## src/rtl/tx_pkg.sv

```systemverilog
// Shared definitions for the fs/4 TX up-converter: mixing modes, phase limit, width helper.
package tx_pkg;

  typedef enum logic [1:0] {
    TX_MODE_POS_FS4 = 2'b00,
    TX_MODE_NEG_FS4 = 2'b01,
    TX_MODE_BB      = 2'b10,
    TX_MODE_MUTE    = 2'b11
  } tx_mode_e;

  localparam logic [1:0] PH_LAST = 2'd3;

  function automatic int unsigned clog2(input int unsigned v);
    int unsigned r;
    r = 0;
    while ((64'd1 << r) < 64'(v)) r++;
    return r;
  endfunction

endpackage

```

## src/rtl/tx_sync_fifo.sv

```systemverilog
// Single-clock FIFO with extra-MSB pointers; head word is presented combinationally.
module tx_sync_fifo
  import tx_pkg::*;
#(
  parameter int unsigned WIDTH = 12,
  parameter int unsigned DEPTH = 4
) (
  input  logic             clk,
  input  logic             rst,
  input  logic             push,
  input  logic             pop,
  input  logic [WIDTH-1:0] wdata,
  output logic [WIDTH-1:0] rdata,
  output logic             full,
  output logic             empty
);

  localparam int unsigned AW = clog2(DEPTH);

  logic [AW:0]      wptr, rptr;
  logic [WIDTH-1:0] mem [DEPTH];
  logic             do_push, do_pop;

  // A push is refused whenever full, even if a pop frees a slot at the same edge.
  assign do_push = push && !full;
  assign do_pop  = pop && !empty;

  always_ff @(posedge clk or posedge rst) begin
    if (rst) begin
      wptr <= '0;
      rptr <= '0;
    end else begin
      if (do_push) wptr <= wptr + 1'b1;
      if (do_pop)  rptr <= rptr + 1'b1;
    end
  end

  always_ff @(posedge clk) begin
    if (do_push) mem[wptr[AW-1:0]] <= wdata;
  end

  assign rdata = mem[rptr[AW-1:0]];
  assign empty = (wptr == rptr);
  assign full  = (wptr[AW] != rptr[AW]) && (wptr[AW-1:0] == rptr[AW-1:0]);

endmodule

```

## src/rtl/tx_duc_fs4.sv

```systemverilog
// fs/4 digital up-converter: buffers I/Q pairs and expands each into a 4-sample symbol.
module tx_duc_fs4
  import tx_pkg::*;
#(
  parameter int unsigned DATA_W = 6,
  parameter int unsigned OUT_W  = DATA_W + 1,
  parameter int unsigned DEPTH  = 4,
  parameter int unsigned CNT_W  = 16
) (
  input  logic              clk,
  input  logic              rst,
  input  logic              en,
  input  logic [1:0]        mode,
  input  logic              clr_cnt,
  input  logic              in_valid,
  output logic              in_ready,
  input  logic [DATA_W-1:0] in_i,
  input  logic [DATA_W-1:0] in_q,
  output logic [OUT_W-1:0]  out_duc,
  output logic              out_valid,
  output logic [1:0]        phase,
  output logic [CNT_W-1:0]  underflow_cnt
);

  logic [2*DATA_W-1:0] head;
  logic                full, empty, push, pop;
  logic [1:0]          phase_q;
  tx_mode_e            mode_q, cur_mode;
  logic [DATA_W-1:0]   hold_i, hold_q, cur_i, cur_q;
  logic [OUT_W-1:0]    ext_i, ext_q, sample;

  assign in_ready = !full;
  assign push     = in_valid && !full;
  assign pop      = en && (phase_q == '0) && !empty;

  tx_sync_fifo #(
    .WIDTH(2 * DATA_W),
    .DEPTH(DEPTH)
  ) u_fifo (
    .clk  (clk),
    .rst  (rst),
    .push (push),
    .pop  (pop),
    .wdata({in_i, in_q}),
    .rdata(head),
    .full (full),
    .empty(empty)
  );

  // Phase 0 mixes straight from the FIFO head and live mode; later phases use the latched copies.
  always_comb begin
    cur_mode = mode_q;
    cur_i    = hold_i;
    cur_q    = hold_q;
    if (phase_q == '0) begin
      cur_mode = tx_mode_e'(mode);
      cur_i    = head[2*DATA_W-1:DATA_W];
      cur_q    = head[DATA_W-1:0];
    end
  end

  assign ext_i = {{(OUT_W-DATA_W){cur_i[DATA_W-1]}}, cur_i};
  assign ext_q = {{(OUT_W-DATA_W){cur_q[DATA_W-1]}}, cur_q};

  always_comb begin
    sample = '0;
    case (cur_mode)
      TX_MODE_POS_FS4:
        case (phase_q)
          2'd0:    sample = ext_i;
          2'd1:    sample = ext_q;
          2'd2:    sample = -ext_i;
          default: sample = -ext_q;
        endcase
      TX_MODE_NEG_FS4:
        case (phase_q)
          2'd0:    sample = ext_i;
          2'd1:    sample = -ext_q;
          2'd2:    sample = -ext_i;
          default: sample = ext_q;
        endcase
      TX_MODE_BB: sample = ext_i;
      default:    sample = '0;
    endcase
  end

  always_ff @(posedge clk or posedge rst) begin
    if (rst) begin
      phase_q       <= '0;
      mode_q        <= TX_MODE_POS_FS4;
      hold_i        <= '0;
      hold_q        <= '0;
      out_duc       <= '0;
      out_valid     <= 1'b0;
      phase         <= '0;
      underflow_cnt <= '0;
    end else begin
      if (clr_cnt)
        underflow_cnt <= '0;
      else if (en && (phase_q == '0) && empty && (underflow_cnt != '1))
        underflow_cnt <= underflow_cnt + 1'b1;

      if (!en) begin
        out_valid <= 1'b0;
      end else if (phase_q == '0) begin
        phase <= '0;
        if (!empty) begin
          hold_i    <= head[2*DATA_W-1:DATA_W];
          hold_q    <= head[DATA_W-1:0];
          mode_q    <= tx_mode_e'(mode);
          out_duc   <= sample;
          out_valid <= 1'b1;
          phase_q   <= 2'd1;
        end else begin
          out_duc   <= '0;
          out_valid <= 1'b0;
        end
      end else begin
        out_duc   <= sample;
        out_valid <= 1'b1;
        phase     <= phase_q;
        phase_q   <= (phase_q == PH_LAST) ? 2'd0 : phase_q + 2'd1;
      end
    end
  end

endmodule

```

## config.mk

```make
export PLATFORM = ihp-sg13g2
export DESIGN_NAME = tx_duc_fs4
export DESIGN_NICKNAME = d
export VERILOG_FILES = /design/src/rtl/tx_pkg.sv /design/src/rtl/tx_sync_fifo.sv /design/src/rtl/tx_duc_fs4.sv
export SDC_FILE = /design/constraint.sdc
export NUM_CORES = 1
export LEC_CHECK = 0
export BUFFER_PORTS_ARGS = -buffer_cell sg13g2_buf_2
export CAP_MARGIN = 25
export CORE_AREA = 24 24 150 153
export DETAILED_ROUTE_END_ITERATION = 8
export DIE_AREA = 0 0 174 177
export PLACE_DENSITY = 0.87
export SYNTH_ARGS = -nofsm -noshare
export SYNTH_HDL_FRONTEND = slang
export SYNTH_SLANG_ARGS = --single-unit
```

## constraint.sdc

```tcl
create_clock -name clk -period 1.6 [get_ports clk]
set_clock_uncertainty 0.05 [all_clocks]
set_input_delay 0.24 -clock clk [delete_from_list [all_inputs] [get_ports clk]]
set_output_delay 0.24 -clock clk [all_outputs]
set_load 0.01 [all_outputs]
```

==> results of run 1 <==
[metrics by stage]
stage               utilization (%)  setup WS (ps)
floorplan                         -            168
global placement               62.9           63.8
detailed placement             62.9          -16.4
CTS                            65.6           4.07
global route                   66.5          -57.4
finish                         66.5           1.04
[layer usage]
layer | vias up | GRT usage (%) | part of all wire (%)
Metal1 | 1859 | - | -
Metal2 | 1565 | 18.1 | 54
Metal3 | 124 | 10.2 | 42
Metal4 | 6 | 0.102 | 4.1
Metal5 | - | 0 | 0.23
[sequential cells by signal, summed over array words and instances, names as in the netlist]
signal and count:
hold_i 6, hold_q 6, mode_q 2, out_duc 7
out_valid 1, phase 2, phase_q 2, u_fifo.mem 48
u_fifo.rptr 3, u_fifo.wptr 3, underflow_cnt 16
[synth_stat cells (3+ instances only)]
master,instances
and2_1,8
nand2b_1,8
a21o_1,8
inv_1,12
mux2_1,72
nor3_1,14
nor3_2,4
nor2b_1,9
xor2_1,15
nand4_1,6
nor4_1,3
dfrbpq_1,96
buf_4,5
xnor2_1,19
o21ai_1,21
mux4_1,10
a22oi_1,6
nor2_1,31
nand2_1,20
buf_2,7
buf_1,13
a221oi_1,8
buf_8,4
nand3_1,11
a21oi_1,13
or2_1,4
[worst paths after layout]
check / startpoint / to / slack, ps / cells past startpoint
setup / recovery: u_fifo.rptr[1]$_DFFE_PP0P_ / out_duc[6]$_DFFE_PP0P_ / 1 / 9
hold / removal: mode[1] / mode_q[1]$_DFFE_PP0P_ / 50 / 3
setup reg to reg: u_fifo.rptr[1]$_DFFE_PP0P_ / out_duc[6]$_DFFE_PP0P_ / 1 / 9
hold reg to reg: phase[0]$_DFFE_PP0P_ / phase[0]$_DFFE_PP0P_ / 240 / 2
max in group asynchronous: rst / out_duc[4]$_DFFE_PP0P_ / 920 / 4
min in group asynchronous: rst / u_fifo.wptr[0]$_DFFE_PP0P_ / 220 / 2
[worst register-to-register path, stage delays in order (launching register included)]
cell	delay [ps]
dfrbpq_2	220
buf_8	100
mux2_1	180
nor3_2	80
a221oi_1	130
nand3b_1	180
buf_1	110
a221oi_1	220
a21o_1	160
a21oi_1	30
[cell type report]
class	instances	area share (%)
repair buffers	106	9.50
inverters	12	0.644
flip-flops and latches	96	45.1
tie cells	48	3.34
clock buffers	17	3.76
multi-input cells	297	37.6
[report_power, final]
group / switching (mW) / internal (mW) / total, mW
clock: 0.561 / 0.753 / 1.31
combinational: 1.56 / 1.91 / 3.47
sequential: 0.499 / 4.62 / 5.12
[repair_timing]
item,in CTS,in global routing
endpoints found under the hold margin,1,0
pin swaps,2,11
cloned,0,0
setup buffers,2,11
hold buffers,1,0
resized for setup,1,12
setup endpoints to repair,2,35
[cells by family after synthesis]
logic type	share of synthesized area [%]
and+or+nand+nor	12.3
DFF	51.8
muxes	18.6
AOI/OAI and AO/OA	6.52
buffers and inverters	5.30
xor gates and xnor gates	5.44
other	0.0800
==> results.yml, run 1 <==
status:
  status: "finished, violations left"
  violations: "max-fanout violations"
timing:
  rsz0062_at_grt: "true"
  fin_crit_ps: 1600
  relSlewSlack_pct: 88.7
  maxClockFrequency_mhz: 625
  hold_viol_final: 0
  worstMarginPinSlew_ps: 283
  drv_fanout: 1
  fin_setup_tns_ps: 0
  layout_worst_path_cycle_share_pct: 99.9
  timing.hold.ws_ps: 51.4
  final-setup-viol-count: 0
  maxSlewViolCount: 0
die:
  start_util_pct: 57.9
  pin_count: 46
  fp.dieW_um: 174
  coreArea_mm2: 0.0157
  n_tap_cell: 0
  rows: 33
  die_area_mm2: 0.0308
  die_y_um: 177
worst_setup_path:
  crit_path_end_kind: "flop"
  path_cells: "buf_8, mux2_1, nor3_2, a221oi_1, nand3b_1, buf_1, a221oi_1, a21o_1, a21oi_1"
  cpPeakStageDelay_ps: 220
  path_buf_inv: 2
  critical_path_class: "flop to flop"
  worst_ep_arrival_time_ps: 1750
  path_max_fanout: 8
  cp_slowest_cell: "dfrbpq_2"
  start_kind: "flop"
  crit_top_cell: "a221oi_1"
  crit_family: "compound AO/OA/AOI/OAI gates"
  worstPathRequired_ps: 1750
detailed_routing:
  metal2Wirelength_um: 8350
  drt_first_pass_iters: 4
  wl_metal3_um: 6450
  wl_um: 15500
  metal4_length_um: 637
  drtAntennaViolNets: 0
  num_vias: 3554
  drt-initial-drc-count: 252
  wire_per_inst_um: 26.9
  vias_per_cell: 6.17
  drc: 0
place:
  place_inst: 545
  place_area_mm2: 0.00986
  port_buffers: 45
  hpwlAfterDp_um: 12000
  place.gp.congestion: 0.518
yosys:
  synthDistinctLibCells: 33
  ys_seq_area_share_pct: 51.8
  yosys.area.top_type_share_pct: 51.8
  synth.area.top_cells: "dfrbpq_1, mux2_1, mux4_1, xnor2_1, nor2_1"
  yosys_warnings: 1
  yosysTopAreaCell: "dfrbpq_1"
  syn_inst: 437
  ys_seq_elements: 96
  avgSynthCellArea_um2: 20.8
  synth_ff_type: "dfrbpq_1"
  syn_area_mm2: 0.00908
layout:
  final_common_cell: "dfrbpq_1"
  mostFrequentLayoutCells: "dfrbpq_1, mux2_1, buf_2, tiehi, buf_1"
  final_layout_size_suffix_gt1_share_pct: 16.5
  diodes: 0
  multi_input_area_mm2: 0.00392
  seq_area_mm2: 0.00471
  stdcell_count: 576
  area_growth_syn_to_layout_pct: 14.9
  fin_area_mm2: 0.0104
  layout.nets: 597
  fill_cells: 707
clock_tree:
  numCtsBuffers: 17
  clock_path_buffers: 2
  path_clk_slew_ps: 40
  cts_tree: "done"
  cts.sinks: 96
  htreeDepth: 4
  cts_root_buf: "buf_4"
  clk_latency_ps: 330
min_path:
  hold_class: "input pin to flop"
global_route:
  grt_pass1_wl_um: 24600
  grt_usage_pct: 6.84
  grt_pass1_vias: 3705
  grt_max_degree: 17
  antenna_found_initial: 0
  grt_overflow: 0
power:
  max-vdd-ir-drop_v: 0.0182
  p_leak_nw: 401
  power.density_mw_per_mm2: 950
  totalPowerFinal_mw: 9.91
run:
  cap_violations: 0
No activity file was read; power rests on OpenSTA's default activity.
==> run 2, diff against run 1 <==
--- a/config.mk
+++ b/config.mk
@@ -5,6 +5,7 @@
 export SDC_FILE = /design/constraint.sdc
 export NUM_CORES = 1
 export LEC_CHECK = 0
+export ABC_AREA = 1
 export BUFFER_PORTS_ARGS = -buffer_cell sg13g2_buf_2
 export CAP_MARGIN = 25
 export CORE_AREA = 24 24 150 153
==> results.yml, run 2 <==
layout:
  layout.nets: 845
  final_layout_size_suffix_gt1_share_pct: 18.8
  mostFrequentLayoutCells: "nand2_1, buf_1, dfrbpq_1, o21ai_1, buf_2"
  largest_reg_flops: 48
  diodes: 0
  area_growth_syn_to_layout_pct: 21.9
  final_common_cell: "nand2_1"
  finish.utilization_pct: 71.2
timing:
  maxClockFrequency_mhz: 600
  final-setup-viol-count: 6
  relSlewSlack_pct: 88.4
  drv_fanout: 1
  layout_worst_path_cycle_share_pct: 104
  maxSlewViolCount: 0
  rsz0062_at_grt: "true"
  fin_crit_ps: 1670
  fin_ws_ps: -67.2
  worstMarginPinSlew_ps: 292
  hold_viol_final: 0
global_route:
  grt_pass1_vias: 4699
  antenna_found_initial: 0
  grt_usage_pct: 7.94
  grt_max_degree: 17
  grt_overflow: 0
  grt_pass1_wl_um: 28900
clock_tree:
  path_clk_slew_ps: 40
  numCtsBuffers: 17
  htreeDepth: 4
  cts.sinks: 96
  clock_path_buffers: 2
  clk_latency_ps: 340
  cts_tree: "done"
  cts_root_buf: "buf_4"
die:
  fp.dieW_um: 174
  rows: 33
  die_area_mm2: 0.0308
  n_tap_cell: 0
  start_util_pct: 58.4
  die_y_um: 177
  coreArea_mm2: 0.0157
  pin_count: 46
detailed_routing:
  drc: 0
  num_vias: 4798
  metal4_length_um: 1140
  vias_per_cell: 5.82
  metal2Wirelength_um: 9770
  drtAntennaViolNets: 0
  wl_metal3_um: 7280
  wl_um: 18200
  drt_first_pass_iters: 5
  wire_per_inst_um: 22.1
  drt-initial-drc-count: 405
yosys:
  avgSynthCellArea_um2: 15.1
  synthDistinctLibCells: 33
  syn_inst: 609
  synth_ff_type: "dfrbpq_1"
  ys_top_cells_by_count: "nand2_1, dfrbpq_1, o21ai_1"
  yosys.area.top_type_share_pct: 51.3
  yosysMostFrequentCell: "nand2_1"
  synth.area.top_cells: "dfrbpq_1, nand2_1, o21ai_1, nor2_1, inv_1"
  ys_seq_area_share_pct: 51.3
  yosys_warnings: 1
  ys_seq_elements: 96
  syn_area_mm2: 0.00917
  yosysTopAreaCell: "dfrbpq_1"
power:
  p_leak_nw: 359
  p_sw_mw: 3.07
  sw_frac_of_total_pct: 30.9
  pwr-share-clk_pct: 13.4
  max-vdd-ir-drop_v: 0.0458
  comb_power_share_pct: 37.2
  power.density_mw_per_mm2: 887
  p_int_mw: 6.85
  pwr-share-seq_pct: 49.4
  totalPowerFinal_mw: 9.92
min_path:
  hold_class: "input pin to flop"
  holdPathEnd: "underflow_cnt[15]$_DFFE_PP0P_"
  hold_path_startpoint: "clr_cnt"
  hold_depth: 2
status:
  violations: "max-fanout violations, negative setup slack"
  status: "finished, violations left"
worst_setup_path:
  path_cells: "buf_2, nand2_2, nor2b_2, nor2_2, nand3_1, nand2_2, buf_1, buf_1, buf_1, buf_1, xnor2_1, nor2_1, o21ai_1, nand4_1, nand2_1, o21ai_1"
  crit_path_end_kind: "flop"
  path_max_fanout: 8
  r2r_start: "u_fifo.rptr[0]$_DFFE_PP0P_"
  worstPathRequired_ps: 1760
  r2r-end: "out_duc[1]$_DFFE_PP0P_"
  cp_slowest_cell: "dfrbpq_2"
  start_kind: "flop"
  crit_top_cell: "buf_1"
  r2r_setup_slack_ps: -70
  worst_r2r_path_depth: 16
  crit_family: "simple AND/OR/NAND/NOR gates"
  path_buf_inv: 5
  critical_path_class: "flop to flop"
  cpPeakStageDelay_ps: 210
  worst_ep_arrival_time_ps: 1830
place:
  place_ws_ps: -97.9
  hpwlAfterDp_um: 14000
  port_buffers: 45
  place.gp.congestion: 0.505
run:
  cap_violations: 0
run 2: cell count changes in the layout (fill, tap and decap cells not counted), sizes merged, moves of 10 or more:
cell / delta
a21oi: +15
buf: +67
inv: +55
mux2: -68
mux4: -10
nand2: +116
nand3: +20
nor2: +30
nor2b: +11
o21ai: +53
xor2: -14
run 2: cells by family after synthesis:
group	Yosys count	share of synthesized area, %
AND/OR/NAND/NOR	288	25.8
AO/OA/AOI/OAI	119	12.6
flip-flops	96	51.3
buffers and inverters	88	7.38
XOR/XNOR	13	2.06
multiplexers	4	0.792
other	1	0.0792
run 2: what timing repair did:
item,in CTS,in global routing
setup buffers,15,14
hold buffers,0,0
pin swaps,21,21
resized for setup,17,26
endpoints found under the hold margin,0,0
endpoints found under the setup margin,14,54
run 2: how the worst max path moves through the flow:
stage,from,end,slack [ps],cells after the start
3_3_place_gp,u_fifo.rptr[0]$_DFFE_PP0P_,out_duc[6]$_DFFE_PP0P_,-30,15
6_report,u_fifo.rptr[0]$_DFFE_PP0P_,out_duc[1]$_DFFE_PP0P_,-70,16
3_5_place_dp,u_fifo.rptr[0]$_DFFE_PP0P_,out_duc[6]$_DFFE_PP0P_,-100,13
5_1_grt,u_fifo.rptr[0]$_DFFE_PP0P_,out_duc[4]$_DFFE_PP0P_,-240,16
4_1_cts,u_fifo.rptr[0]$_DFFE_PP0P_,out_duc[6]$_DFFE_PP0P_,-40,18
2_1_floorplan,u_fifo.rptr[0]$_DFFE_PP0P_,out_duc[6]$_DFFE_PP0P_,100,17
run 2: power groups by stage:
stage	clock network (mW)	registers (mW)	logic (mW)
2_1_floorplan	0	4.78	2.39
3_3_place_gp	0	4.87	3.12
3_5_place_dp	0	4.90	3.30
4_1_cts	1.34	4.88	3.51
5_1_grt	1.43	4.97	4.11
6_report	1.33	4.90	3.69
run 2: cell type report:
type / count / area, um2
Tie cell: 48 / 348
Sequential cell: 96 / 4710
Clock buffer: 17 / 392
Inverter: 67 / 396
Timing Repair Buffer: 172 / 1440
Multi-Input combinational cell: 424 / 3890
Fill cell: 690 / 4510
run 2: through the flow:
step           hold WS [ps]  instance area [um2]  setup TNS, ps  std cells
6_report               21.9                11200           -321        824
3_5_place_dp            231                10400           -513        778
5_1_grt               -5.89                11200          -2170        824
2_1_floorplan           216                 9510              0        656
4_1_cts                5.46                11000           -126        810
3_3_place_gp            228                10400          -46.6        778
run 2: routing by layer:
layer	GRT usage, %	up-vias	share of wire [%]
Metal3	11.5	218	40
Metal2	21.1	2139	54
Metal4	0.321	4	6.2
Metal1	-	2437	-
Metal5	0	-	0.16
